## src/rtl/pipe_bubble_ctrl.sv

```systemverilog
// Pipeline stall/flush sequencer: picks latch load enables and NOP-bubble selects each cycle.
// Optional perf counters (stall_cycles, flush_events) are built only when PIPE_PERF_CNT_EN is defined.
module pipe_bubble_ctrl #(
  parameter int NUM_STAGES  = 4,
  parameter int FLUSH_DEPTH = 3,
  parameter int LU_BUBBLES  = 1,
  parameter int LU_STAGE    = 1,
  parameter int CNT_W       = 4
) (
  input  logic                  clk,
  input  logic                  rst,
  input  logic                  mem_stall,
  input  logic                  branch_taken,
  input  logic                  load_use_hazard,
  output logic                  load_pc,
  output logic [NUM_STAGES-1:0] load_latch,
  output logic [NUM_STAGES-1:0] bubble_sel,
  output logic                  busy,
  output logic [31:0]           stall_cycles,
  output logic [31:0]           flush_events
);

  localparam logic [0:0] RUN      = 1'b0;
  localparam logic [0:0] LU_STALL = 1'b1;

  if (NUM_STAGES < 2 || NUM_STAGES > 8) begin : g_bad_num_stages
    $error("pipe_bubble_ctrl: NUM_STAGES must be 2..8");
  end
  if (FLUSH_DEPTH < 1 || FLUSH_DEPTH > NUM_STAGES) begin : g_bad_flush_depth
    $error("pipe_bubble_ctrl: FLUSH_DEPTH must be 1..NUM_STAGES");
  end
  if (LU_BUBBLES < 1 || LU_BUBBLES > 15) begin : g_bad_lu_bubbles
    $error("pipe_bubble_ctrl: LU_BUBBLES must be 1..15");
  end
  if (LU_STAGE < 1 || LU_STAGE > NUM_STAGES - 1) begin : g_bad_lu_stage
    $error("pipe_bubble_ctrl: LU_STAGE must be 1..NUM_STAGES-1");
  end
  if ((1 << CNT_W) <= LU_BUBBLES) begin : g_bad_cnt_w
    $error("pipe_bubble_ctrl: CNT_W too narrow for LU_BUBBLES");
  end

  logic [0:0]            r_state;
  logic [CNT_W-1:0]      r_cnt;
  logic [0:0]            w_state_nxt;
  logic [CNT_W-1:0]      w_cnt_nxt;
  logic [NUM_STAGES-1:0] w_lu_load;
  logic [NUM_STAGES-1:0] w_lu_sel;
  logic [NUM_STAGES-1:0] w_flush_sel;
  logic                  w_flush;

  always_comb begin
    for (int i = 0; i < NUM_STAGES; i++) begin
      w_lu_load[i]   = (i >= LU_STAGE);
      w_lu_sel[i]    = (i == LU_STAGE);
      w_flush_sel[i] = (i < FLUSH_DEPTH);
    end
  end

  assign w_flush = !mem_stall && branch_taken;

  // Outputs are a pure function of state and inputs; reset overrides everything.
  always_comb begin
    load_pc    = 1'b1;
    load_latch = '1;
    bubble_sel = '0;
    busy       = (r_state == LU_STALL);
    if (rst) begin
      load_pc    = 1'b0;
      load_latch = '0;
      bubble_sel = '1;
      busy       = 1'b0;
    end else if (mem_stall) begin
      load_pc    = 1'b0;
      load_latch = '0;
    end else if (branch_taken) begin
      bubble_sel = w_flush_sel;
    end else if (r_state == LU_STALL || load_use_hazard) begin
      load_pc    = 1'b0;
      load_latch = w_lu_load;
      bubble_sel = w_lu_sel;
    end
  end

  always_comb begin
    w_state_nxt = r_state;
    w_cnt_nxt   = r_cnt;
    if (mem_stall) begin
      w_state_nxt = r_state;
    end else if (branch_taken) begin
      w_state_nxt = RUN;
      w_cnt_nxt   = '0;
    end else if (r_state == LU_STALL) begin
      if (r_cnt == CNT_W'(1)) begin
        w_state_nxt = RUN;
        w_cnt_nxt   = '0;
      end else begin
        w_cnt_nxt = r_cnt - CNT_W'(1);
      end
    end else if (load_use_hazard && LU_BUBBLES > 1) begin
      // The hazard cycle itself is the first bubble, so LU_BUBBLES-1 remain.
      w_state_nxt = LU_STALL;
      w_cnt_nxt   = CNT_W'(LU_BUBBLES - 1);
    end
  end

  always_ff @(posedge clk or posedge rst) begin
    if (rst) begin
      r_state <= RUN;
      r_cnt   <= '0;
    end else begin
      r_state <= w_state_nxt;
      r_cnt   <= w_cnt_nxt;
    end
  end

`ifdef PIPE_PERF_CNT_EN
  logic [31:0] r_stall_cycles;
  logic [31:0] r_flush_events;

  always_ff @(posedge clk or posedge rst) begin
    if (rst) begin
      r_stall_cycles <= '0;
      r_flush_events <= '0;
    end else begin
      if (!load_pc) r_stall_cycles <= r_stall_cycles + 32'd1;
      if (w_flush)  r_flush_events <= r_flush_events + 32'd1;
    end
  end

  assign stall_cycles = r_stall_cycles;
  assign flush_events = r_flush_events;
`else
  assign stall_cycles = '0;
  assign flush_events = '0;
`endif

endmodule
```

## config.mk

```make
export PLATFORM = asap7
export DESIGN_NAME = pipe_bubble_ctrl
export DESIGN_NICKNAME = d
export VERILOG_FILES = /design/src/rtl/pipe_bubble_ctrl.sv
export SDC_FILE = /design/constraint.sdc
export NUM_CORES = 1
export LEC_CHECK = 0
export BUFFER_PORTS_ARGS = -buffer_cell BUFx2_ASAP7_75t_R
export CORE_MARGIN = 3
export CORE_UTILIZATION = 34
export CORNER = WC
export DETAILED_ROUTE_END_ITERATION = 8
export HOLD_SLACK_MARGIN = 6.0
export PLACE_DENSITY = 0.77
export SLEW_MARGIN = 20
export SYNTH_ARGS = -nofsm -noshare
export SYNTH_HDL_FRONTEND = slang
export SYNTH_SLANG_ARGS = --single-unit
```

## constraint.sdc

```tcl
# times in ps, capacitances in fF
create_clock -name clk -period 300 [get_ports clk]
set_input_delay 90 -clock clk [delete_from_list [all_inputs] [get_ports clk]]
set_output_delay 90 -clock clk [all_outputs]
set_load 3 [all_outputs]
```

# After elaboration in Yosys (flattened, before gate mapping)
# Cells that the tools add are included.
# totals
in_bits	5
ff_bits	5
elab_cells	27
output_inout_bits	74
# classes
eq_ne	1
bitwise_logic	1
n_addsub	1
muxes	19
n_reduce_logical	3
# ops
cell	count
two-way mux 4 bit	6
two-way mux 1 bit	10
two-way mux 3 bit	2
equality test 4 x 1 -> 1 bit, second input constant	1
subtractor 4 x 1 -> 4 bit, second input constant	1
two-way mux 2 bit	1
AND reduction 2 bit	1
nonzero test 2 bit	1
logical OR 1 bit	1
inverter 1 bit	1

# Longest topological paths before layout
# Gate-level depths: netlist (run 1).
# logic_depth
ltp_word	5
mapped_depth	5
ltp_nobuf	3

# Worst setup path before layout (run 1)
# OpenSTA, ideal clock, no wires.
# synth_path
kind	register to output
start	register r_state
end	output load_latch[0]
path_stages_with_launch	6
path_slack_ps	-69.7
arrival_time_ps	279.7
t_required_ps	210.0
path_buffers	2
cell_sequence	DFFASRHQNx1 BUFx3 INVx2 OR2x2 AOI211x1 BUFx2
# synth_via
elab_chain_cells	5
# synth_rtl
element	line_no	text
from (decl)	42	logic [0:0] r_state;
from (signal assigned)	111	r_state <= w_state_nxt;
logical OR 1 bit	77	end else if (r_state == LU_STALL || load_use_hazard) begin
two-way mux 1 bit	77	
two-way mux 1 bit	75	end else if (branch_taken) begin
two-way mux 4 bit	72	end else if (mem_stall) begin
two-way mux 4 bit	67	if (rst) begin
to (decl)	16	output logic [NUM_STAGES-1:0] load_latch,
# Every way passes these cells.

# Worst setup path in the final report (run 1)
# layout_path
start	register r_state
end	output load_pc
# layout_via
elab_chain_cells	5
# layout_rtl
element	line_no	text
logical OR 1 bit	77	
two-way mux 1 bit	77	
two-way mux 1 bit	75	
two-way mux 1 bit	72	
two-way mux 1 bit	67	
to (decl)	15	output logic load_pc,
# Every way passes these cells.

==> results.yml, run 1 <==
worst_setup_path:
  worstPathMaxFanout: 2
  worstSetupEndpointType: "primary output"
  worst-setup-path-type: "flop to primary output"
  startpoint_type: "flop"
  required_ps: 210
  arrival_ps: 284
route:
  via_per_inst: 4.10
  vias: 710
  m3WireLength_um: 146
  m2_length_um: 63
  wl_um: 370
  drc: 0
  firstDrtPassIters: 2
  first_iter_violations: 8
  routedWlPerCell_um: 2.14
  m4RoutedLength_um: 97
  top_layer: "M5"
  ant_nets: 0
pwr:
  power_mw: 0.0682
  vdd_drop_max_v: 0.00240
  p_leak_nw: 103
  power_density_nw_per_um2: 5710
clocking:
  cts_sinks: 5
  clock_path_buffers: 2
  cts_root_buf: "BUFx2"
  cts_setup_buffers: 0
  cts.clk_slew.worst_paths_ps: 19
  tritoncts: "done"
  numCtsBuffers: 3
  cts_hold_buf: 0
  htreeDepth: 1
  clk_latency_ps: 52
sta:
  finalSetupViolations: 6
  slew-limit-headroom_pct: 74.8
  hold_viol: 0
  max_slew.worst_pin.slew_ps: 80.6
  holdWs_ps: 80.9
  finalCritPeriodShare_pct: 125
  layout_min_cycle_time_ps: 374
  finClkSkew_ps: 3.08
  rsz0062_at_grt: "yes"
  finalMaxSlewViolations: 0
  worst_slack_ps: -73.7
  timing.fmax_mhz: 2680
global_routing:
  grt_overflow: 0
  grt_pass1_wl_um: 497
  grt_pass1_vias: 750
  grt_use_total_pct: 3.27
  grt_max_degree: 7
layout:
  antenna_cells: 0
  syn2layout_area_growth_pct: 15.0
  layoutNonFillerInstCount: 173
  ff_latch_area_um2: 1.90
  fillCellCount: 155
  final_cell_mix: "TIELOx1, BUFx2, BUFx3"
  drive_gt1_share_pct: 27.4
  post-route-util_pct: 42.7
  final_common_cell: "TIELOx1"
  multi_input_area_um2: 2.86
  final_nets: 141
floorplanning:
  initial_utilization_pct: 37.2
  die_width_um: 11.5
  core_region_area_um2: 28.0
  ios: 79
  dieArea_um2: 133
  die_h_um: 11.5
  rows: 19
placement:
  gp_congestion: 0.452
  dp_hpwl_um: 343
  port_buffers: 14
  post-place-ws_ps: -28.1
  place_inst: 169
logic_synthesis:
  synth_cells: 111
  synth.distinct_cells: 24
  ys_warn_count: 1
  yosysSeqAreaShare_pct: 18.2
  syn-cell-area_um2: 10.4
  avgSynthCellArea_um2: 0.0937
  yosys_register_bits: 5
flow_run:
  maxCapViolCount: 0
status:
  violations: "setup timing"
  status: "complete, but fails checks"
min_path:
  holdCritPathClass: "input port to async pin"
-- state kept, by name (all words and copies together) (netlist names) --
register and count:
r_state 1, r_cnt 4
-- Yosys cell counts --
cell         count  area share (%)
AOI211x1         1             1.7
TIEHIx1          1            0.42
AO21x1           5             4.2
NOR2x1           5             4.2
INVx1            5             2.1
OR2x2            1            0.84
BUFx2           69              48
OA21x2           1            0.98
OR3x1            2             1.7
AND4x1           2             2.0
BUFx3            1            0.84
AO221x1          1             1.4
AND5x1           1             1.1
AOI21x1          1             1.1
INVx2            1            0.56
OA31x2           1             2.1
TIELOx1          1            0.42
AO221x2          1             1.5
INVx4            1            0.84
BUFx6f           1             1.4
NOR2x2           1             1.4
AND3x1           2             1.7
NAND2x1          1            0.84
DFFASRHQNx1      5              18
-- cell families after synthesis --
logic type             after synthesis  share of synthesized area [%]
AO/OA/AOI/OAI                       11                           13.0
buffers and inverters               78                           54.1
flip-flops                           5                           18.2
other                                2                          0.842
AND/OR/NAND/NOR                     15                           13.7
-- what timing repair did --
| item | CTS | global route |
|---|---|---|
| pin swaps | 2 | 0 |
| cloned | 0 | 0 |
| resized for setup | 19 | 5 |
| endpoints found under the hold margin | 0 | 0 |
| endpoints found under the setup margin | 9 | 8 |
-- layout make-up --
class | count | share of cell area, %
Clock buffer | 4 | 2.44
Timing Repair Buffer | 24 | 20.0
Inverter | 7 | 3.29
Multi-Input combinational cell | 26 | 23.9
Tie cell | 69 | 25.2
Tap cell | 38 | 9.27
Sequential cell | 5 | 15.9
-- per-layer routing --
layer / track usage, % / vias up
M4: 4.76 / 51
M7: 0 / -
M6: 0 / 0
M3: 5.64 / 86
M1: - / 259
M5: 3.37 / 0
M2: 3.01 / 314
-- final timing paths --
check / end / slack, ps / from / cells past startpoint
setup reg to reg: r_cnt[2]$_DFFE_PP0P_ / 19 / r_state$_DFFE_PP0N_ / 4
hold / removal: r_state$_DFFE_PP0N_ / 81 / rst / 3
min in group clk: r_state$_DFFE_PP0N_ / 108 / branch_taken / 4
hold reg to reg: r_cnt[0]$_DFFE_PP0P_ / 125 / r_cnt[0]$_DFFE_PP0P_ / 2
setup / recovery: load_pc / -74 / r_state$_DFFE_PP0N_ / 4
max in group asynchronous: r_cnt[2]$_DFFE_PP0P_ / 193 / rst / 3
-- where the power goes --
group | internal [mW] | switching [mW]
clock network | 0.0104 | 0.00611
logic | 0.0112 | 0.0234
registers | 0.0137 | 0.00334
-- metrics by stage --
stage                     instance area, µm²  TNS [ps]
after floorplan                         13.6     -83.2
after global placement                  11.0      -195
after detailed placement                11.0      -197
after CTS                               11.9      -283
after global routing                    12.0      -331
final                                   12.0      -273
-- worst max-delay path, stage by stage, from the launching register on --
cell and delay (ps):
DFFASRHQNx1 105, INVx3 19, OR2x2 32, AOI211x1 31
BUFx3 42
No activity file was read; power rests on OpenSTA's default activity.
==> run 2, diff against run 1 <==
CORE_UTILIZATION = 41   (was 34)
PLACE_DENSITY = 0.86   (was 0.77)
clock period = 450 ps   (was 300 ps; I/O delays follow)
==> run 2 against run 1 <==
Effect of this change:
- setup slack gained 86 ps
- core utilization grew 4.0 points
- largest power group unchanged
- global-route usage grew 0.28 points
- clock skew grew 0.53 ps
- critical path type is now input port to primary output
- critical path depth grew 1
- sequential share of layout area grew 1.9 points
- the run now ends clean
- sequential cell count is the same
- clock power shrank 30%
==> results.yml, run 2 (synthesis results as in run 1) <==
status:
  status: "complete, no violations"
worst_setup_path:
  r2r-start: "r_cnt[2]$_DFFE_PP0P_"
  worst-setup-path-type: "input port to primary output"
  rrSetupSlack_ps: 185
  r2r_cells: 3
  worstPathMaxFanout: 4
  worstSetupEndpointType: "primary output"
  required_ps: 315
  arrival_ps: 303
  startpoint_type: "input port"
  reg2reg_to: "r_cnt[3]$_DFFE_PP0P_"
layout:
  largest_register: "r_cnt"
  antenna_cells: 0
  drive_gt1_share_pct: 22.5
  largest_reg_flops: 4
  fillCellCount: 155
  largest_registers: "r_cnt (4), r_state (1)"
  final_cell_mix: "TIELOx1, BUFx2"
  final_common_cell: "TIELOx1"
  final_area_um2: 10.7
  layoutNonFillerInstCount: 163
  final_nets: 135
  post-route-util_pct: 46.7
  syn2layout_area_growth_pct: 2.52
global_routing:
  grt_pass1_wl_um: 499
  grt_use_total_pct: 3.55
  grt_pass1_vias: 723
  grt_max_degree: 7
  grt_overflow: 0
clocking:
  clk_latency_ps: 54
  cts_sinks: 5
  cts.clk_slew.worst_paths_ps: 18
  cts_setup_buffers: 0
  cts_hold_buf: 0
  numCtsBuffers: 3
  htreeDepth: 1
  tritoncts: "done"
  cts_resized: 0
  clock_path_buffers: 2
  cts_root_buf: "BUFx2"
floorplanning:
  rows: 17
  die_width_um: 11.0
  ios: 79
  die_h_um: 11.0
  core_region_area_um2: 22.8
  dieArea_um2: 122
  initial_utilization_pct: 45.6
pwr:
  power_mw: 0.0438
  vdd_drop_max_v: 0.00151
  power_density_nw_per_um2: 4110
  p_leak_nw: 74.4
route:
  wl_um: 373
  vias: 704
  firstDrtPassIters: 3
  via_per_inst: 4.32
  first_iter_violations: 8
  m2_length_um: 72
  ant_nets: 0
  m4RoutedLength_um: 91
  m3WireLength_um: 153
  drc: 0
  routedWlPerCell_um: 2.29
sta:
  rsz0062_at_grt: "no"
  timing.fmax_mhz: 2280
  finalSetupViolations: 0
  holdWs_ps: 125
  finalCritPeriodShare_pct: 97.4
  slew-limit-headroom_pct: 74.5
  layout_min_cycle_time_ps: 438
  max_slew.worst_pin.slew_ps: 81.5
  setup_tns_ps: 0
  hold_viol: 0
  finalMaxSlewViolations: 0
  finClkSkew_ps: 3.61
  worst_slack_ps: 11.9
min_path:
  whs_endpoint: "r_state$_DFFE_PP0N_"
  min_from: "mem_stall"
  min_path_cells: 3
  holdCritPathClass: "input port to flop"
flow_run:
  maxCapViolCount: 0
placement:
  gp_congestion: 0.477
  dp_hpwl_um: 354
  post-place-ws_ps: 11.9
  place_inst: 159
  port_buffers: 14
  dpl_cell_area_um2: 10.4
[run 2: worst max-delay path by stage]
stage | from | end | depth (start not counted)
floorplan | r_state$_DFFE_PP0N_ | load_latch[0] | 5
CTS | mem_stall | bubble_sel[1] | 5
global route | r_state$_DFFE_PP0N_ | load_pc | 4
finish | mem_stall | bubble_sel[1] | 5
global placement | mem_stall | bubble_sel[1] | 5
detailed placement | mem_stall | bubble_sel[1] | 5
[run 2: where the power goes]
part	total (mW)	internal, mW	switching [mW]
logic	0.0209	0.00550	0.0154
clock network	0.0115	0.00693	0.00453
registers	0.0114	0.00915	0.00222
total	0.0438	0.0216	0.0221
[run 2: layer usage]
layer,GRT usage [%],up-vias,part of all wire (%)
M1,-,247,-
M2,3.62,313,19
M3,6.68,96,41
M4,5.39,48,24
M5,2.19,0,15
M6,0,0,0
M7,0,-,0
[run 2: cell type report]
type                       instances  area (µm²)  share of cell area [%]
clock buffer                       4       0.292                    2.74
inverter                           7       0.365                    3.42
multi-input combinational         26        2.78                    26.1
sequential                         5        1.90                    17.8
tap                               34       0.991                    9.30
tie                               69        3.02                    28.3
timing repair buffer              18        1.31                    12.3
[run 2: worst max-delay path, stage by stage]
cell	delay [ps]
BUFx2	34
INVx4	18
AO21x1	41
AO21x1	36
BUFx2	37
==> run 3, diff against run 2 <==
CTS_CLUSTER_DIAMETER = 8   (was default)
RECOVER_POWER = 100   (was default)
==> run 3 against run 2 <==
Effect of this change:
- maximum frequency rose by 0.12%
- count of clock-buffer cells in the layout did not move
- non-clock buffer count did not move
- setup slack improved by 0.53 ps
- register-to-register slack barely moved
==> results.yml, run 3 (synthesis results as in run 1) <==
worst_setup_path:
  worstPathMaxFanout: 4
  crit_path_cell_trace: "BUFx2, INVx4, AO21x1, AO21x1, BUFx2"
  worstSetupEndpointType: "primary output"
  required_ps: 315
  arrival_ps: 303
  cp_slowest_stage_delay_ps: 41
  crit_family: "buffers and inverters"
  cp_slowest_cell: "AO21x1"
  worst-setup-path-type: "input port to primary output"
  crit_buf_inv: 3
  startpoint_type: "input port"
layout:
  largest_register: "r_cnt"
  ff_latch_area_um2: 1.90
  drive_gt1_share_pct: 21.7
  final_common_cell: "TIELOx1"
  syn2layout_area_growth_pct: 1.96
  final_nets: 135
  post-route-util_pct: 46.5
  final_cell_mix: "TIELOx1, BUFx2, NOR2x1"
  final_area_um2: 10.6
  antenna_cells: 0
  largest_registers: "r_cnt (4), r_state (1)"
  largest_reg_flops: 4
  layoutNonFillerInstCount: 163
  multi_input_area_um2: 2.73
  fillCellCount: 156
placement:
  port_buffers: 14
  dpl_cell_area_um2: 10.4
  post-place-ws_ps: 11.9
  place_inst: 159
  gp_congestion: 0.477
  dp_hpwl_um: 354
sta:
  hold_viol: 0
  worst_slack_ps: 12.4
  finalMaxSlewViolations: 0
  layout_min_cycle_time_ps: 438
  setup_tns_ps: 0
  slew-limit-headroom_pct: 74.4
  rsz0062_at_grt: "no"
  timing.fmax_mhz: 2290
  finClkSkew_ps: 3.33
  finalCritPeriodShare_pct: 97.2
  max_slew.worst_pin.slew_ps: 81.8
  finalSetupViolations: 0
  holdWs_ps: 125
route:
  vias: 725
  via_per_inst: 4.45
  routedWlPerCell_um: 2.29
  firstDrtPassIters: 4
  wl_um: 374
  ant_nets: 0
  first_iter_violations: 8
  drc: 0
clocking:
  numCtsBuffers: 3
  clock_path_buffers: 2
  cts_resized: 0
  cts_setup_buffers: 0
  cts_root_buf: "BUFx2"
  clk_latency_ps: 54
  cts_hold_buf: 0
  cts.clk_slew.worst_paths_ps: 18
  cts_sinks: 5
  tritoncts: "done"
  htreeDepth: 1
global_routing:
  grt_pass1_vias: 723
  grt_overflow: 0
  grt_max_degree: 7
  grt_pass1_wl_um: 499
  grt_use_total_pct: 3.55
pwr:
  p_leak_nw: 73.5
  power_density_nw_per_um2: 4120
  vdd_drop_max_v: 0.00151
  power_mw: 0.0436
flow_run:
  maxCapViolCount: 0
floorplanning:
  dieArea_um2: 122
  rows: 17
  die_h_um: 11.0
  die_width_um: 11.0
  initial_utilization_pct: 45.6
  ios: 79
  core_region_area_um2: 22.8
status:
  status: "complete, no violations"
min_path:
  holdCritPathClass: "input port to flop"
==> run 3: worst reg2reg max path, stage by stage (launching register included) <==
cell and delay [ps]:
DFFASRHQNx1 112, AND3x1 53, AND4x1 48, OR3x1 26
==> run 3: layer usage <==
layer  vias up  track usage [%]  wire length (µm)
M7           -                0                 0
M6           0                0                 0
M5           0             2.19                54
M4          48             5.39                92
M3          99             6.68               153
M2         331             3.62                73
M1         247                -                 -
==> run 3: final timing paths <==
path / start / to / slack [ps] / depth (start not counted)
max: mem_stall / bubble_sel[1] / 12 / 5
min: mem_stall / r_state$_DFFE_PP0N_ / 125 / 3
max reg2reg: r_cnt[2]$_DFFE_PP0P_ / r_cnt[3]$_DFFE_PP0P_ / 184 / 3
min reg2reg: r_state$_DFFE_PP0N_ / r_state$_DFFE_PP0N_ / 128 / 2
max in group asynchronous: rst / r_cnt[0]$_DFFE_PP0P_ / 285 / 3
min in group asynchronous: rst / r_cnt[3]$_DFFE_PP0P_ / 135 / 3
==> run 3: report_power, final <==
part	switching, mW	leakage, nW	internal, mW
combinational	0.0153	60.0	0.00547
sequential	0.00227	9.74	0.00915
clock	0.00447	3.77	0.00693
total	0.0220	73.5	0.0215
==> run 3: layout make-up <==
| class | instances | share of cell area, % |
|---|---|---|
| Tie cell | 69 | 28.5 |
| Multi-Input combinational cell | 26 | 25.7 |
| Sequential cell | 5 | 17.9 |
| Timing Repair Buffer | 18 | 12.4 |
| Tap cell | 34 | 9.35 |
| Inverter | 7 | 3.44 |
| Clock buffer | 4 | 2.75 |
